Note: the PDK is modified. The flow below ran on IHP SG13G2 with a modified .lib file, in which the cells' delays, pin capacitances and power were randomly rescaled. The results are therefore not those of the original IHP SG13G2. The other PDK files (.lef, .gds, wire RC) are unchanged.

$ cat src/rtl/serialize_rr_arbiter.sv
// Round-robin arbiter that shares one wide-word to narrow-chunk serializer between NUM_IN producers.
// Optional macro SERIALIZE_RR_ARBITER_BACK2BACK_EN removes the idle bubble between consecutive words.
module serialize_rr_arbiter #(
    parameter int NUM_IN = 4,
    parameter int DIN_W  = 32,
    parameter int DOUT_W = 8,
    parameter int ID_W   = $clog2(NUM_IN)
) (
    input  logic                    clk,
    input  logic                    rst,
    input  logic [NUM_IN-1:0]       din_valid,
    input  logic [NUM_IN*DIN_W-1:0] din_data,
    output logic [NUM_IN-1:0]       din_ready,
    output logic                    dout_valid,
    output logic [ID_W+DOUT_W:0]    dout_data,
    input  logic                    dout_ready
);

    localparam int RATIO = DIN_W / DOUT_W;
    localparam int CNT_W = (RATIO > 1) ? $clog2(RATIO) : 1;

    generate
        if (NUM_IN < 2) begin : g_bad_num_in
            $error("serialize_rr_arbiter: NUM_IN must be at least 2");
        end
        if ((DIN_W % DOUT_W) != 0 || RATIO < 2) begin : g_bad_ratio
            $error("serialize_rr_arbiter: DIN_W must be a multiple of DOUT_W with ratio >= 2");
        end
    endgenerate

    typedef enum logic {
        IDLE = 1'b0,
        SEND = 1'b1
    } state_t;

    state_t           state;
    logic [ID_W-1:0]  grant;
    logic [ID_W-1:0]  rr_ptr;
    logic [CNT_W-1:0] count;

    logic [DIN_W-1:0]  word;
    logic [DOUT_W-1:0] chunk;
    logic              is_last;
    logic              beat_done;
    logic              word_done;
    logic [ID_W:0]     idle_pick;

    // Returns {found, index} of the first request after ptr, wrapping; lowest offset wins.
    function automatic logic [ID_W:0] rr_pick(input logic [NUM_IN-1:0] req,
                                               input logic [ID_W-1:0]   ptr);
        logic [ID_W:0] result;
        int            idx;
        result = '0;
        for (int k = NUM_IN; k >= 1; k--) begin
            idx = (int'(ptr) + k) % NUM_IN;
            if (req[idx]) begin
                result = {1'b1, ID_W'(idx)};
            end
        end
        return result;
    endfunction

    assign word      = din_data[int'(grant)*DIN_W +: DIN_W];
    assign chunk     = word[int'(count)*DOUT_W +: DOUT_W];
    assign is_last   = (count == CNT_W'(RATIO - 1));
    assign idle_pick = rr_pick(din_valid, rr_ptr);

    // Output path depends only on registered state and the granted producer, never on dout_ready.
    assign dout_valid = (state == SEND) && din_valid[grant];
    assign dout_data  = (state == SEND) ? {is_last, grant, chunk} : '0;
    assign beat_done  = dout_valid && dout_ready;
    assign word_done  = beat_done && is_last;

    // NOTE: every combinational output gets a default first so no latch is inferred.
    always_comb begin
        din_ready = '0;
        if (word_done) begin
            din_ready[grant] = 1'b1;
        end
    end

`ifdef SERIALIZE_RR_ARBITER_BACK2BACK_EN
    logic [ID_W:0]     next_pick;
    logic [NUM_IN-1:0] other_req;

    // The holder's valid belongs to the word being consumed right now, so it cannot win again.
    always_comb begin
        other_req        = din_valid;
        other_req[grant] = 1'b0;
    end

    assign next_pick = rr_pick(other_req, grant);
`endif

    // NOTE: state registers use non-blocking assignments so all updates land together at the edge.
    always_ff @(posedge clk or negedge rst) begin
        if (!rst) begin
            state  <= IDLE;
            grant  <= '0;
            rr_ptr <= ID_W'(NUM_IN - 1);
            count  <= '0;
        end else begin
            case (state)
                IDLE: begin
                    if (idle_pick[ID_W]) begin
                        grant <= idle_pick[ID_W-1:0];
                        count <= '0;
                        state <= SEND;
                    end
                end
                SEND: begin
                    if (beat_done) begin
                        if (!is_last) begin
                            count <= count + 1'b1;
                        end else begin
                            rr_ptr <= grant;
                            count  <= '0;
`ifdef SERIALIZE_RR_ARBITER_BACK2BACK_EN
                            if (next_pick[ID_W]) begin
                                grant <= next_pick[ID_W-1:0];
                            end else begin
                                state <= IDLE;
                            end
`else
                            state <= IDLE;
`endif
                        end
                    end
                end
                default: state <= IDLE;
            endcase
        end
    end

endmodule

$ cat config.mk
export PLATFORM = ihp-sg13g2
export DESIGN_NAME = serialize_rr_arbiter
export DESIGN_NICKNAME = d
export VERILOG_FILES = /design/src/rtl/serialize_rr_arbiter.sv
export SDC_FILE = /design/constraint.sdc
export NUM_CORES = 1
export LEC_CHECK = 0
export ABC_AREA = 1
export BUFFER_PORTS_ARGS = -buffer_cell sg13g2_buf_2
export CAP_MARGIN = 15
export CORE_MARGIN = 20
export CORE_UTILIZATION = 39
export DETAILED_ROUTE_END_ITERATION = 10
export LIB_FILES = /design/modified/sg13g2_stdcell_typ_1p20V_25C.lib
export PLACE_DENSITY = 0.79
export SKIP_CTS_REPAIR_TIMING = 1
export SYNTH_ARGS = -nofsm -noshare
export SYNTH_HDL_FRONTEND = slang
export SYNTH_SLANG_ARGS = --single-unit
$ cat constraint.sdc
create_clock -name clk -period 1.6 [get_ports clk]
set_input_delay 0.24 -clock clk [delete_from_list [all_inputs] [get_ports clk]]
set_output_delay 0.24 -clock clk [all_outputs]
set_load 0.05 [all_outputs]
$ cat ihp-sg13g2_excerpts/config.mk
# Some lines of ihp-sg13g2/config.mk
# A value set with ?= is a default, which the design's own settings replace.
export DONT_USE_CELLS += \
sg13g2_lgcp_1 \
sg13g2_sighold \
sg13g2_slgcp_1 \
sg13g2_dfrbp_2
export IO_PLACER_V ?= Metal2
export IO_PLACER_H ?= Metal3
export MIN_ROUTING_LAYER    ?= Metal2
export MAX_ROUTING_LAYER    ?= Metal5
$ cat ihp-sg13g2_excerpts/tech.lef
# Some lines of ihp-sg13g2/lef/sg13g2_tech.lef
LAYER Metal1
  TYPE ROUTING ;
  DIRECTION HORIZONTAL ;
  PITCH 0.42 ;
  WIDTH 0.16 ;
END Metal1
LAYER Metal2
  TYPE ROUTING ;
  DIRECTION VERTICAL ;
  PITCH 0.48 ;
  WIDTH 0.20 ;
END Metal2
LAYER Metal3
  TYPE ROUTING ;
  DIRECTION HORIZONTAL ;
  PITCH 0.42 ;
  WIDTH 0.20 ;
END Metal3
LAYER Metal4
  TYPE ROUTING ;
  DIRECTION VERTICAL ;
  PITCH 0.48 ;
  WIDTH 0.20 ;
END Metal4
LAYER Metal5
  TYPE ROUTING ;
  DIRECTION HORIZONTAL ;
  PITCH 0.42 ;
  WIDTH 0.20 ;
END Metal5
# Some lines of ihp-sg13g2/lef/sg13g2_stdcell.lef
SITE CoreSite
  CLASS CORE ;
  SIZE 0.48 BY 3.78 ;
END CoreSite
$ cat ihp-sg13g2_excerpts/setRC.tcl
# Some lines of ihp-sg13g2/setRC.tcl
# Resistance in kohm and capacitance in pF, per um of wire. Final timing uses extracted values instead.
set_layer_rc -layer Metal2 -resistance 2.53519E-03 -capacitance 1.69121E-04
set_layer_rc -layer Metal3 -resistance 1.54329E-03 -capacitance 1.82832E-04
set_layer_rc -layer Metal4 -resistance 6.31424E-04 -capacitance 1.66454E-04
set_layer_rc -layer Metal5 -resistance 6.84051E-04 -capacitance 8.57431E-05
set_wire_rc -signal -resistance 2.07259E-03 -capacitance 1.73072E-04
set_wire_rc -clock -resistance 2.48603E-03 -capacitance 1.44812E-04
$ cat ihp-sg13g2_excerpts/modified/cells.lib
/* Modified .lib (not the original IHP SG13G2 values) */
/* An excerpt, not the whole library; the values are the modified ones that the flow read. Cells:
   for some kinds of gate, the type with the most instances after synthesis of run 1. Some cells of
   the worst setup path after layout of run 1 are included. Delay tables are given for some arcs of
   that path, cut to the rows and columns near its slews and loads. Further tables are examples,
   with their first few index points only. Everything else is left out. */
/* /design/modified/sg13g2_stdcell_typ_1p20V_25C.lib (modified) */
library (sg13g2_stdcell_typ_1p20V_25C) {
  delay_model : table_lookup;
  capacitive_load_unit (1,pf);
  leakage_power_unit : "1pW";
  time_unit : "1ns";
  voltage_unit : "1V";
  input_threshold_pct_fall : 50;
  input_threshold_pct_rise : 50;
  nom_voltage : 1.2;
  output_threshold_pct_fall : 50;
  output_threshold_pct_rise : 50;
  slew_lower_threshold_pct_fall : 20;
  slew_lower_threshold_pct_rise : 20;
  slew_upper_threshold_pct_fall : 80;
  slew_upper_threshold_pct_rise : 80;
  power_lut_template (POWER_7x7ds1) {
    variable_1 : input_transition_time;
    variable_2 : total_output_net_capacitance;
  }
  lu_table_template (TIMING_DELAY_7x7ds1) {
    variable_1 : input_net_transition;
    variable_2 : total_output_net_capacitance;
  }
  power_lut_template (passive_POWER_7x1ds1) {
    variable_1 : input_transition_time;
  }
  cell (sg13g2_buf_1) {
    area : 7.2576;
    cell_leakage_power : 137.896;
    pin (X) {
      direction : "output";
      function : "A";
    }
    pin (A) {
      direction : "input";
      capacitance : 0.00251236;
    }
  }
  cell (sg13g2_buf_8) {
    area : 23.5872;
    pin (X) {
      direction : "output";
      function : "A";
      timing () {
        related_pin : "A";
        timing_sense : positive_unate;
        timing_type : combinational;
        cell_rise (TIMING_DELAY_7x7ds1) {
          index_1 ("0.0186, 0.0966, 0.174, 0.3294");
          index_2 ("0.001, 0.1872, 0.312");
          values ( \
            "0.0860404, 0.198215, 0.26577", \
            "0.144265, 0.25825, 0.325576", \
            "0.182145, 0.299154, 0.366335", \
            "0.23692, 0.360802, 0.427439" \
          );
        }
      }
    }
    pin (A) {
      direction : "input";
      capacitance : 0.00950802;
    }
  }
  cell (sg13g2_dfrbpq_1) {
    area : 48.9888;
    cell_leakage_power : 689.197;
    pin (Q) {
      direction : "output";
      function : "IQ";
    }
    pin (CLK) {
      direction : "input";
      capacitance : 0.00210496;
      internal_power () {
        rise_power (passive_POWER_7x1ds1) {
          index_1 ("0.0186, 0.0966, 0.174");
          values ( \
            "0.00596527, 0.00575667, 0.00577093" \
          );
        }
      }
    }
    pin (D) {
      direction : "input";
      capacitance : 0.00107891;
    }
    pin (RESET_B) {
      direction : "input";
      capacitance : 0.00386586;
    }
    ff (IQ,IQN) {
      clear : "RESET_B'";
      clocked_on : "CLK";
      next_state : "D";
    }
  }
  cell (sg13g2_dfrbpq_2) {
    area : 50.8032;
    pin (Q) {
      direction : "output";
      function : "IQ";
      timing () {
        related_pin : "CLK";
        timing_sense : non_unate;
        timing_type : rising_edge;
        cell_rise (TIMING_DELAY_7x7ds1) {
          index_1 ("0.0186, 0.0966, 0.174");
          index_2 ("0.001, 0.0468, 0.078");
          values ( \
            "0.274666, 0.392362, 0.463799", \
            "0.336246, 0.453927, 0.52531", \
            "0.378373, 0.496028, 0.567343" \
          );
        }
      }
    }
    pin (CLK) {
      direction : "input";
      capacitance : 0.00211209;
    }
    pin (D) {
      direction : "input";
      capacitance : 0.00108169;
    }
    pin (RESET_B) {
      direction : "input";
      capacitance : 0.00389935;
    }
    ff (IQ,IQN) {
      clear : "RESET_B'";
      clocked_on : "CLK";
      next_state : "D";
    }
  }
  cell (sg13g2_inv_1) {
    area : 5.4432;
    cell_leakage_power : 66.1534;
    pin (Y) {
      direction : "output";
      function : "!(A)";
    }
    pin (A) {
      direction : "input";
      capacitance : 0.00321154;
    }
  }
  cell (sg13g2_inv_2) {
    area : 7.2576;
    pin (Y) {
      direction : "output";
      function : "!(A)";
      timing () {
        related_pin : "A";
        timing_sense : negative_unate;
        timing_type : combinational;
        cell_rise (TIMING_DELAY_7x7ds1) {
          index_1 ("0.0966, 0.174");
          index_2 ("0.0468, 0.078, 0.1296");
          values ( \
            "0.155861, 0.211187, 0.299432", \
            "0.196929, 0.258895, 0.350827" \
          );
        }
      }
    }
    pin (A) {
      direction : "input";
      capacitance : 0.00635587;
    }
  }
  cell (sg13g2_nand2_1) {
    area : 7.2576;
    cell_leakage_power : 126.743;
    pin (Y) {
      direction : "output";
      function : "!(A*B)";
      timing () {
        related_pin : "A";
        timing_sense : negative_unate;
        timing_type : combinational;
        cell_rise (TIMING_DELAY_7x7ds1) {
          index_1 ("0.0186, 0.0966");
          index_2 ("0.001, 0.0234");
          values ( \
            "0.025217, 0.0964149", \
            "0.0485132, 0.143759" \
          );
        }
      }
      internal_power () {
        related_pin : "B";
        rise_power (POWER_7x7ds1) {
          index_1 ("0.0186, 0.0966");
          index_2 ("0.001, 0.0234");
          values ( \
            "0.000997438, 0.00107288", \
            "0.000919433, 0.00100327" \
          );
        }
      }
    }
    pin (A) {
      direction : "input";
      capacitance : 0.00334768;
    }
    pin (B) {
      direction : "input";
      capacitance : 0.00345462;
    }
  }
  cell (sg13g2_nor2_1) {
    area : 7.2576;
    cell_leakage_power : 113.605;
    pin (Y) {
      direction : "output";
      function : "!(A+B)";
      internal_power () {
        related_pin : "B";
        rise_power (POWER_7x7ds1) {
          index_1 ("0.0186, 0.0966, 0.174");
          index_2 ("0.001, 0.0234");
          values ( \
            "0.00201821, 0.00239569", \
            "0.00194284, 0.00216684", \
            "0.00208206, 0.00214686" \
          );
        }
      }
    }
    pin (A) {
      direction : "input";
      capacitance : 0.00288865;
    }
    pin (B) {
      direction : "input";
      capacitance : 0.00277311;
    }
  }
  cell (sg13g2_nor2_2) {
    area : 10.8864;
    pin (Y) {
      direction : "output";
      function : "!(A+B)";
      timing () {
        related_pin : "A";
        timing_sense : negative_unate;
        timing_type : combinational;
        cell_fall (TIMING_DELAY_7x7ds1) {
          index_1 ("0.0186, 0.0966, 0.174");
          index_2 ("0.001, 0.0234, 0.039");
          values ( \
            "0.0354672, 0.0762253, 0.102586", \
            "0.0733349, 0.137949, 0.170535", \
            "0.0946334, 0.179682, 0.220625" \
          );
        }
      }
    }
    pin (A) {
      direction : "input";
      capacitance : 0.00551315;
    }
    pin (B) {
      direction : "input";
      capacitance : 0.0053241;
    }
  }
  cell (sg13g2_o21ai_1) {
    area : 9.072;
    cell_leakage_power : 136.771;
    pin (Y) {
      direction : "output";
      function : "!((A1+A2)*B1)";
      timing () {
        related_pin : "A1";
        timing_sense : negative_unate;
        timing_type : combinational;
        cell_rise (TIMING_DELAY_7x7ds1) {
          index_1 ("0.0186, 0.0966, 0.174");
          index_2 ("0.001, 0.0234");
          values ( \
            "0.0915729, 0.306369", \
            "0.130627, 0.350764", \
            "0.156021, 0.388758" \
          );
        }
      }
    }
    pin (A1) {
      direction : "input";
      capacitance : 0.00320297;
    }
    pin (A2) {
      direction : "input";
      capacitance : 0.00317357;
    }
    pin (B1) {
      direction : "input";
      capacitance : 0.00304915;
    }
  }
  cell (sg13g2_xnor2_1) {
    area : 14.5152;
    cell_leakage_power : 270.726;
    pin (Y) {
      direction : "output";
      function : "!(A^B)";
      timing () {
        related_pin : "A";
        timing_sense : non_unate;
        timing_type : combinational;
        cell_rise (TIMING_DELAY_7x7ds1) {
          index_1 ("0.0186, 0.0966");
          index_2 ("0.001, 0.0234");
          values ( \
            "0.0707149, 0.24234", \
            "0.106519, 0.284158" \
          );
        }
      }
    }
    pin (A) {
      direction : "input";
      capacitance : 0.00550935;
    }
    pin (B) {
      direction : "input";
      capacitance : 0.00498654;
    }
  }
}
Results with the modified .lib:
**Yosys cells after proc, flatten, opt, wreduce, memory -nomap -nowiden**

Cells that the tools add are included.
Widths: inputs -> output; s select.

- Register bits: 7
- Output and inout bits: 16
- Logic and storage cells: 66
- Input port bits: 135

- $lt $le $gt $ge: 6
- Add/sub/neg operators: 5
- Bitwise gates (word level): 5
- Reductions and logical operators: 11
- Shift-type cells: 2
- Equal/unequal tests: 3
- Multiplexer cells: 30

Operators by type and width:

| operator | count |
|---|---|
| $shiftx 128x8->32 | 1 |
| $shiftx 32x6->8 | 1 |
| $lt 3x4->1 const B | 4 |
| $mux 1 | 13 |
| $mux 3 | 4 |
| $mux 11 | 1 |
| $bmux 1 s2 | 5 |
| $reduce_or 2->1 | 4 |
| $add 2x1->2 const B | 3 |
| $mux 2 | 3 |
| $add 2x2->2 const B | 2 |
| $and 1x1->1 const A | 4 |
| $logic_and 1x1->1 | 4 |
| $mux 4 | 1 |
| $pmux 2 s2 | 1 |
| $reduce_and 2->1 | 2 |
| $lt 2x3->1 const B | 1 |
| $reduce_and 3->1 | 1 |
| $demux 1 s2 | 1 |
| $eq 2x2->1 const B | 1 |
| $ge 2x1->1 const B | 1 |
| $ne 2x1->1 const B | 1 |
| $ne 2x2->1 const B | 1 |
| $pmux 1 s2 | 1 |
| $not 1->1 | 1 |

**Depth between registers and ports, before layout**

Gate-level depths: netlist of run 1.

- Word-level depth: 12
- Gate-level depth with buffers: 12
- Depth with buffers taken out: 11

**Worst setup path before layout of run 1**

OpenSTA, ideal clock, no wires.

- Path type: reg2out
- From: reg grant[0]
- To: out din_ready[3]
- Path buffers: 0
- Stages on the path, launching flop included: 9
- Arrival: 2.042 ns
- Slack: -0.682 ns
- Required time: 1.360 ns
- Cell sequence: dfrbpq_1 -> inv_1 -> nor2_2 -> nand2_1 -> nand2_1 -> nor2_1 -> nor2_2 -> nand3_1 -> nor2_1

- Longest elaborated chain between the ends: 6
- Elaborated cells on any way between the ends: 11
- Those cells by class: order compare: 2; mux: 5; reduce/logical: 4

RTL lines:

| item | RTL line | RTL |
|---|---|---|
| from (decl) | 37 | `logic [ID_W-1:0] grant;` |
| from (signal assigned) | 106 | `grant <= idle_pick[ID_W-1:0];` |
| $bmux 1 s2 | 69 | `assign dout_valid = (state == SEND) && din_valid[grant];` |
| $mux 1 (implied by the code) | 69 |  |
| $logic_and 1x1->1 | 69 |  |
| named net dout_valid | 14 | `output logic dout_valid,` |
| $logic_and 1x1->1 | 71 | `assign beat_done = dout_valid && dout_ready;` |
| $logic_and 1x1->1 | 72 | `assign word_done = beat_done && is_last;` |
| $mux 4 | 77 | `if (word_done) begin` |
| to (decl) | 13 | `output logic [NUM_IN-1:0] din_ready,` |

The timed path passes the listed nets, and every way through them passes these cells. The select of a mux whose other input is x is not followed.

**Worst setup path after layout of run 1**

- From: reg grant[0]
- To: out din_ready[0]

- Longest elaborated chain between the ends: 6
- Elaborated cells on any way between the ends: 11
- Those cells by class: order compare: 2; mux: 5; reduce/logical: 4

RTL lines:

| item | RTL line |
|---|---|
| parallel branches: the longest is 5 deep, another holds $lt 2x3->1 | -- |
| $mux 4 (*) | 77 |

Mark *: on every way between the ends. The select of a mux whose other input is x is not followed.

**The excerpt's cells in the synthesized netlist of run 1**

Instances and area:

| cell type | count | total area (sq um) |
|---|---|---|
| nand2_1 | 238 | 1,727.3 |
| nor2_1 | 25 | 181.4 |
| inv_1 | 14 | 76.2 |
| buf_1 | 10 | 72.6 |
| o21ai_1 | 9 | 81.6 |
| dfrbpq_1 | 7 | 342.9 |
| nor2_2 | 4 | 43.5 |
| xnor2_1 | 1 | 14.5 |
| inv_2 | 1 | 7.3 |
| other types (7) | 43 | 440.9 |
| total | 352 | 2,988.3 |

**Worst setup path after layout of run 1, arc by arc**

With extracted wires. A load is pins plus wire; the timer also models wire resistance, so a delay can differ from the table's value at that load.

- Path type: reg2out
- Clock arrival at the launching flip-flop: 0.2495 ns

Arcs:

| cell type | arc | transitions | wire delay to the input (ns) | input transition (ns) | load capacitance (pF) | arc delay (ns) | output arrival (ns) |
|---|---|---|---|---|---|---|---|
| dfrbpq_2 | CLK->Q | rise->rise | 0.0000 | 0.0450 | 0.0373 | 0.3883 | 0.6378 |
| nand2_1 | B->Y | rise->fall | 0.0009 | 0.1410 | 0.0148 | 0.1537 | 0.7924 |
| inv_2 | A->Y | fall->rise | 0.0002 | 0.1235 | 0.0479 | 0.1718 | 0.9644 |
| nand2_1 | A->Y | rise->fall | 0.0002 | 0.1413 | 0.0040 | 0.0855 | 1.0501 |
| nand2_1 | A->Y | fall->rise | 0.0000 | 0.0613 | 0.0076 | 0.0629 | 1.1130 |
| nor2_2 | A->Y | rise->fall | 0.0001 | 0.0594 | 0.0067 | 0.0688 | 1.1819 |
| nor2_2 | A->Y | fall->rise | 0.0000 | 0.0431 | 0.0184 | 0.1507 | 1.3327 |
| nand4_1 | A->Y | rise->fall | 0.0002 | 0.1524 | 0.0163 | 0.2565 | 1.5895 |
| nor2_2 | B->Y | fall->rise | 0.0002 | 0.2417 | 0.0126 | 0.1897 | 1.7793 |
| buf_8 | A->X | rise->rise | 0.0002 | 0.1553 | 0.0570 | 0.2073 | 1.9869 |

- Arrival: 1.9884 ns
- Required time: 1.3600 ns
- Slack: -0.6284 ns

Results with the modified .lib:
==> results of run 1 <==
[area by class of cell]
type                       count  area share
timing repair buffer         212      0.4337
sequential                     7     0.06446
inverter                      15     0.01687
multi-input combinational    315      0.4755
clock buffer                   4    0.009450
[power breakdown]
| group | total, W | switching (W) | internal (W) |
|---|---|---|---|
| clock | 0.0000736 | 0.0000330 | 0.0000405 |
| combinational | 0.00267 | 0.00181 | 0.000859 |
| sequential | 0.000250 | 0.0000659 | 0.000184 |
[through the flow]
step	std cells	worst slack, ps
floorplan	352	-473.0
global placement	544	-358.4
detailed placement	544	-439.7
CTS	548	-737.8
global route	553	-779.5
finish	553	-628.4
[sequential cells by signal, indices dropped and copies added, names as in the netlist]
| name | count |
|---|---|
| state | 1 |
| rr_ptr | 2 |
| grant | 2 |
| count | 2 |
[cells in the mapped netlist]
cell        n
nor2_1     25
dfrbpq_1    7
nor2b_1     1
nand3_1     6
nor3_1      1
o21ai_1     9
nand4_1    26
nand2_1   238
inv_2       1
buf_2       5
nand2b_1    3
buf_1      10
inv_1      14
nand3b_1    1
xnor2_1     1
nor2_2      4
[cells by family (layout without fill, tap and decap cells)]
family,after synthesis,count (layout),synth area share
buf+inv,30,231,0.06740
simple gates,305,305,0.7857
compound gates,9,9,0.02732
xor+xnor,1,1,0.004857
flops,7,7,0.1148
[path summary, 6_finish.rpt]
path                                      start                    end  slack (ps)  cells after the start
max in group asynchronous                   rst        state$_DFF_PN0_        1210                      1
max reg2reg                grant[0]$_DFFE_PN0P_  rr_ptr[0]$_DFFE_PN1P_        -260                     10
max                        grant[0]$_DFFE_PN0P_           din_ready[0]        -630                      9
min in group clk                     dout_ready   count[0]$_DFFE_PN0P_         390                      4
min reg2reg                count[0]$_DFFE_PN0P_   count[0]$_DFFE_PN0P_         540                      2
min                                         rst   grant[1]$_DFFE_PN0P_         350                      1
[layer usage]
metal | GRT usage | up-vias | routed length [um]
Metal1 | - | 1508 | -
Metal2 | 0.2558 | 1277 | 6613
Metal3 | 0.1517 | 100 | 5359
Metal4 | 0 | 0 | 633
Metal5 | 0 | - | 0
==> flow_summary.json, run 1 <==
{
  "design_area_mm2": 0.005376,
  "period_share": 1.393,
  "cts_buffers": 3,
  "path_buf_inv": 2,
  "drc": 0,
  "ir_drop_mv": 5.942,
  "avgSynthCellArea_um2": 8.490,
  "tns_ps": -8435,
  "power_density_mw_per_mm2": 557.4,
  "place.gp.congestion": 0.6248,
  "leakage_nw": 204.9,
  "violations": "setup timing",
  "worst_pin_slew_ps": 351.6,
  "ys_warn_count": 1,
  "wl_um": 12610,
  "fp.dieW_um": 127.5,
  "start_util": 0.4113,
  "maxCapViolCount": 0,
  "taps": 0,
  "gr-total-overflow": 0,
  "cts_root_buffer": "buf_4",
  "regArea_um2": 346.6,
  "ant_nets": 0,
  "cp.required_ps": 1360,
  "cp-start-kind": "register",
  "ios": 151,
  "synth.distinct_cells": 16,
  "end_kind": "primary output",
  "rows": 22,
  "fmax_mhz": 448.8,
  "drt_iter0_markers": 134,
  "layout-drive-gt1-share": 0.4014,
  "crit_type": "register to primary output",
  "cts_tree": "done",
  "timing_hold_violations_final": 0,
  "clock_latency_ps": 250,
  "fin_nets": 689,
  "yosys.area.top_type": "nand2_1",
  "core_area_mm2": 0.007265,
  "wl_per_cell_um": 22.80,
  "skew_ps": 3.757,
  "critPathMaxFanout": 7,
  "grt_usage": 0.09865,
  "crit_arrival_ps": 1990,
  "clkTransAtPathRegs_ps": 50,
  "yosys-top-cells-area": "nand2_1 (58%), dfrbpq_1 (11%), nand4_1 (9.5%)",
  "drv_fanout": 0,
  "n_fill_cell": 388,
  "critPathSlowestCell": "dfrbpq_2",
  "hold_ws_ps": 354.2,
  "grt_pass1_vias": 2746,
  "crit_chain": "nand2_1 > inv_2 > nand2_1 > nand2_1 > nor2_2 > nor2_2 > nand4_1 > nor2_2 > buf_8",
  "clock_sinks": 7,
  "num_antenna_cells": 0,
  "die_area_mm2": 0.01627,
  "final_cell_mix": "nand2_1 (225), buf_2 (147), buf_1 (34)",
  "finalMaxSlewViolations": 0,
  "multi_input_area_mm2": 0.002556,
  "die_h_um": 127.5,
  "viasPerCell": 5.217,
  "totalPowerFinal_w": 0.002997,
  "setup_violations": 18,
  "rsz0062_at_grt": "true",
  "first_pass_iters": 4,
  "cts_htree_levels": 1,
  "io_buffer_count": 150,
  "critPathMaxStageDelay_ps": 390,
  "antenna_found_initial": 0,
  "status": "complete, but fails checks",
  "setup_ws_ps": -628.4,
  "final_common_cell": "nand2_1",
  "vias": 2885,
  "grt_pass1_wl_um": 17890,
  "ys_seq_elements": 7,
  "yosysTopAreaCellShare": 0.5780,
  "hp-class": "input pin to async pin",
  "clockBufferDepth": 2,
  "cp_top_family": "simple AND/OR/NAND/NOR gates",
  "syn_to_final_growth_pct": 79.90,
  "fin_crit_ps": 2228,
  "syn_inst": 352,
  "slew_headroom": 0.8598,
  "finish.utilization": 0.7400,
  "dpl-instance-area_mm2": 0.004897,
  "ys_seq_area_frac": 0.1148,
  "hpwl_um": 10750,
  "synth_area_mm2": 0.002988,
  "synth_fp_nets": 487,
  "grt_start_max_net_pins": 9
}
No activity file was read; power rests on OpenSTA's default activity.
==> run 2, diff against run 1 <==
--- a/config.mk
+++ b/config.mk
@@ -8,12 +8,15 @@
 export ABC_AREA = 1
 export BUFFER_PORTS_ARGS = -buffer_cell sg13g2_buf_2
 export CAP_MARGIN = 15
+export CORE_ASPECT_RATIO = 1.5
 export CORE_MARGIN = 20
 export CORE_UTILIZATION = 39
+export CTS_CLUSTER_DIAMETER = 60
 export DETAILED_ROUTE_END_ITERATION = 10
 export LIB_FILES = /design/modified/sg13g2_stdcell_typ_1p20V_25C.lib
 export PLACE_DENSITY = 0.79
 export SKIP_CTS_REPAIR_TIMING = 1
+export SLEW_MARGIN = 30
 export SYNTH_ARGS = -nofsm -noshare
 export SYNTH_HDL_FRONTEND = slang
 export SYNTH_SLANG_ARGS = --single-unit
Results with the modified .lib:
==> flow_summary.json, run 2 (synthesis results as in run 1) <==
{
  "grt_usage": 0.1028,
  "start_util": 0.4122,
  "hpwl_um": 11260,
  "reg_top3": "count x2, grant x2, rr_ptr x2",
  "fin_nets": 686,
  "rows": 27,
  "clock_latency_ps": 270,
  "final_common_cell": "nand2_1",
  "cp.required_ps": 1360,
  "clockBufferDepth": 2,
  "first_pass_iters": 4,
  "end_kind": "primary output",
  "wl_um": 13320,
  "grt_pass1_wl_um": 18520,
  "ant_nets": 0,
  "setup_ws_ps": -634.1,
  "critPathSlowestCell": "dfrbpq_2",
  "routed-wl-metal3_um": 5036,
  "drc": 0,
  "cts_htree_levels": 1,
  "grt_pass1_vias": 2704,
  "drt_iter0_markers": 252,
  "rsz0062_at_grt": "true",
  "final_cell_mix": "nand2_1 (227), buf_2 (140), buf_8 (32)",
  "num_antenna_cells": 0,
  "grt_start_max_net_pins": 9,
  "post-place-ws_ps": -351.0,
  "crit_type": "register to primary output",
  "timing_hold_violations_final": 0,
  "wl_per_cell_um": 24.21,
  "io_buffer_count": 150,
  "setup_violations": 18,
  "layout.cells.non_filler": 550,
  "tns_ps": -8330,
  "hold_ws_ps": 339.9,
  "fp.dieW_um": 111.5,
  "drv_fanout": 0,
  "violations": "setup timing",
  "place.gp.congestion": 0.5809,
  "gr-total-overflow": 0,
  "power_density_mw_per_mm2": 566.0,
  "ir_drop_mv": 7.235,
  "slew_headroom": 0.8860,
  "core_area_mm2": 0.007250,
  "status": "complete, but fails checks",
  "critPathMaxFanout": 5,
  "period_share": 1.396,
  "antenna_found_initial": 0,
  "worst_pin_slew_ps": 285.8,
  "routed-wl-metal4_um": 875,
  "crit_arrival_ps": 1990,
  "cts_root_buffer": "buf_4",
  "n_fill_cell": 385,
  "hp-class": "input pin to async pin",
  "viasPerCell": 5.413,
  "syn_to_final_growth_pct": 81.91,
  "vias": 2977,
  "die_area_mm2": 0.01641,
  "taps": 0,
  "crit_chain": "nor2_2 > nand2_1 > nand2_1 > nor2_2 > nor2_2 > buf_1 > nand4_1 > nor2_2 > buf_8",
  "ios": 151,
  "drt-metal2-wl_um": 7404,
  "fin_crit_ps": 2234,
  "finalMaxSlewViolations": 0,
  "maxCapViolCount": 0,
  "die_h_um": 147.2,
  "cpMostUsedCell": "nor2_2",
  "fmax_mhz": 447.6,
  "leakage_nw": 203.3,
  "clock_sinks": 7,
  "layout-drive-gt1-share": 0.4073,
  "dp_cells": 541,
  "clkTransAtPathRegs_ps": 60,
  "cp-start-kind": "register",
  "skew_ps": 7.765,
  "critPathMaxStageDelay_ps": 370,
  "cts_buffers": 3,
  "cts_tree": "done"
}
[run 2: power breakdown]
part           total (W)  internal [W]  switching, W
clock          0.0000854     0.0000406     0.0000447
sequential      0.000255      0.000185     0.0000700
combinational    0.00274      0.000897       0.00184
total            0.00308       0.00112       0.00195
[run 2: layout make-up]
class / count / area [um^2] / area share
inverters: 15 / 101.6 / 0.01869
repair buffers: 209 / 2390 / 0.4396
multi-input cells: 315 / 2546 / 0.4683
flip-flops and latches: 7 / 348.4 / 0.06409
clock buffers: 4 / 50.80 / 0.009346
[run 2: worst paths after layout]
kind,startpoint,end,slack [ps],cells past startpoint
min in group clk,dout_ready,count[0]$_DFFE_PN0P_,360,5
setup reg to reg,grant[1]$_DFFE_PN0P_,rr_ptr[0]$_DFFE_PN1P_,-250,9
hold reg to reg,count[0]$_DFFE_PN0P_,count[0]$_DFFE_PN0P_,560,2
hold / removal,rst,rr_ptr[1]$_DFFE_PN1P_,340,1
setup / recovery,grant[1]$_DFFE_PN0P_,din_ready[1],-630,9
max in group asynchronous,rst,state$_DFF_PN0_,1220,1
[run 2: layer usage]
metal   global-route usage  part of all wire  vias to the layer above
Metal1                   -                 -                     1502
Metal4           0.0008777             0.066                        0
Metal2              0.2972              0.56                     1332
Metal5                   0                 0                        -
Metal3              0.1343              0.38                      143
[run 2: critical path, delay by kind of cell, from the launching register on]
family | cells | cell delay, ps
DFF | 1 | 370
buffers and inverters | 2 | 350
and+or+nand+nor | 7 | 990
[run 2: metrics by stage]
stage,total power (W),cell area (um^2),util
floorplan,0.001692,3046,-
global placement,0.002471,4922,0.6789
detailed placement,0.002521,4922,0.6789
CTS,0.002619,4973,0.6859
global route,0.003322,5436,0.7498
finish,0.003077,5436,0.7498
==> run 3, diff against run 2 <==
==> config.mk (replaced) <==
export PLATFORM = ihp-sg13g2
export DESIGN_NAME = serialize_rr_arbiter
export DESIGN_NICKNAME = d
export VERILOG_FILES = /design/src/rtl/serialize_rr_arbiter.sv
export SDC_FILE = /design/constraint.sdc
export NUM_CORES = 1
export LEC_CHECK = 0
export ABC_AREA = 1
export CAP_MARGIN = 15
export CORE_ASPECT_RATIO = 1.5
export CORE_MARGIN = 20
export CORE_UTILIZATION = 50
export DETAILED_ROUTE_END_ITERATION = 10
export DONT_BUFFER_PORTS = 1
export LIB_FILES = /design/modified/sg13g2_stdcell_typ_1p20V_25C.lib
export PLACE_DENSITY = 0.67
export SLEW_MARGIN = 30
export SYNTH_ARGS = -nofsm -noshare
export SYNTH_HDL_FRONTEND = slang
export SYNTH_SLANG_ARGS = --single-unit
Results with the modified .lib:
==> flow_summary.json, run 3 (synthesis results as in run 1) <==
{
  "layout-drive-gt1-share": 0.2188,
  "slew_headroom": 0.8806,
  "reg_top3": "count x2, grant x2, rr_ptr x2",
  "drt_iter0_markers": 194,
  "ctsHoldBuffers": 0,
  "num_antenna_cells": 0,
  "period_share": 1.412,
  "end_kind": "primary output",
  "wl_um": 11340,
  "cpMostUsedCell": "nand2_1",
  "layout.cells.non_filler": 425,
  "cts_htree_levels": 1,
  "setup_violations": 18,
  "clockBufferDepth": 2,
  "syn_to_final_growth_pct": 42.26,
  "critPathMaxStageDelay_ps": 390,
  "viasPerCell": 5.958,
  "clkTransAtPathRegs_ps": 60,
  "maxCapViolCount": 0,
  "cts_buffers": 3,
  "rows": 24,
  "critPathMaxFanout": 7,
  "grt_pass1_wl_um": 16810,
  "skew_ps": 9.550,
  "routed-wl-metal4_um": 752,
  "path_buf_inv": 4,
  "crit_type": "register to primary output",
  "grt_start_max_net_pins": 9,
  "fin_crit_ps": 2260,
  "start_util": 0.5239,
  "totalPowerFinal_w": 0.002966,
  "rsz0062_at_grt": "true",
  "crit_chain": "inv_4 > nor2_2 > buf_4 > buf_1 > nand2_1 > nand4_1 > nand2_1 > nand2_1 > nor2_1 > nor2_2 > buf_8",
  "timing_hold_violations_final": 0,
  "taps": 0,
  "wl_per_cell_um": 26.68,
  "status": "complete, but fails checks",
  "ant_nets": 0,
  "die_area_mm2": 0.01389,
  "power_density_mw_per_mm2": 697.6,
  "n_fill_cell": 310,
  "cp.required_ps": 1360,
  "grt_pass1_vias": 2390,
  "setup_ws_ps": -660.0,
  "dpl-instance-area_mm2": 0.003837,
  "cts_tree": "done",
  "clock_sinks": 7,
  "place.gp.congestion": 0.5955,
  "io_buffer_count": 0,
  "first_pass_iters": 5,
  "fp.dieW_um": 103.1,
  "ir_drop_mv": 11.08,
  "finalMaxSlewViolations": 0,
  "post-place-ws_ps": -379.3,
  "hp-class": "input pin to async pin",
  "vias": 2532,
  "core_area_mm2": 0.005704,
  "grt_usage": 0.1129,
  "die_h_um": 134.7,
  "critPathSlowestCell": "dfrbpq_2",
  "routed-wl-metal3_um": 4266,
  "drc": 0,
  "antenna_found_initial": 0,
  "crit_arrival_ps": 2020,
  "worst_pin_slew_ps": 299.3,
  "leakage_nw": 154.0,
  "maxUsedRoutingLayer": "Metal5",
  "ios": 151,
  "clock_latency_ps": 270,
  "drt-metal2-wl_um": 6289,
  "dp_cells": 407,
  "fmax_mhz": 442.5,
  "drv_fanout": 0,
  "final_common_cell": "nand2_1",
  "final_cell_mix": "nand2_1 (228), buf_1 (36), buf_8 (29)",
  "design_area_mm2": 0.004251,
  "cts_root_buffer": "buf_4",
  "gr-total-overflow": 0,
  "cp_top_family": "buffers and inverters",
  "cp-start-kind": "register",
  "violations": "setup timing",
  "fin_nets": 561,
  "hpwl_um": 9616
}
## run 3: report_power, final
group / total [W] / internal (W) / switching [W]
clock: 0.0000849 / 0.0000406 / 0.0000442
sequential: 0.000255 / 0.000185 / 0.0000702
combinational: 0.00263 / 0.000852 / 0.00177
total: 0.00297 / 0.00108 / 0.00189
## run 3: worst paths after layout
path,startpoint,endpoint,slack (ps),depth (start not counted)
worst min register to register,count[1]$_DFFE_PN0P_,count[1]$_DFFE_PN0P_,540,2
worst max-delay path,grant[1]$_DFFE_PN0P_,dout_data[5],-660,11
min in group clk,dout_ready,count[1]$_DFFE_PN0P_,210,4
worst min-delay path,rst,rr_ptr[0]$_DFFE_PN1P_,120,0
worst max register to register,grant[1]$_DFFE_PN0P_,rr_ptr[0]$_DFFE_PN1P_,-500,12
max in group asynchronous,rst,count[0]$_DFFE_PN0P_,1440,0
## run 3: worst reg2reg max path: stages (launching register included)
cell and delay (ps):
dfrbpq_2 380, nor2_2 140, buf_1 170, nand2_2 70, nand2_2 50, nor2_2 70, nor2_2 130, nand4_1 320
buf_1 210, buf_1 120, buf_1 120, buf_1 110, nand2_1 30
## run 3: metrics by stage
step             util  hold WS, ps  TNS, ps
6_report       0.7452        117.4    -9133
5_1_grt        0.7452        115.4   -11170
4_1_cts        0.7395        126.5    -8367
3_5_place_dp   0.6727        401.9    -4373
3_3_place_gp   0.6727        401.9    -3347
2_1_floorplan       -        399.1    -3385
## run 3: layout make-up
cell class | instances | area, um^2 | area share
Multi-Input combinational cell | 315 | 2549 | 0.5997
Inverter | 15 | 94.35 | 0.02219
Timing Repair Buffer | 84 | 1208 | 0.2843
Sequential cell | 7 | 348.4 | 0.08195
Clock buffer | 4 | 50.80 | 0.01195
## run 3: metal layers
layer	vias up	GRT usage
Metal4	11	0.003964
Metal1	1253	-
Metal3	152	0.1436
Metal2	1116	0.3330
Metal5	-	0
## run 3: timing repair
action / in CTS / in global routing
endpoints found under the hold margin: 0 / 0
setup buffers: 21 / 5
pin swaps: 16 / 16
resized for setup: 38 / 13
setup endpoints to repair: 18 / 20
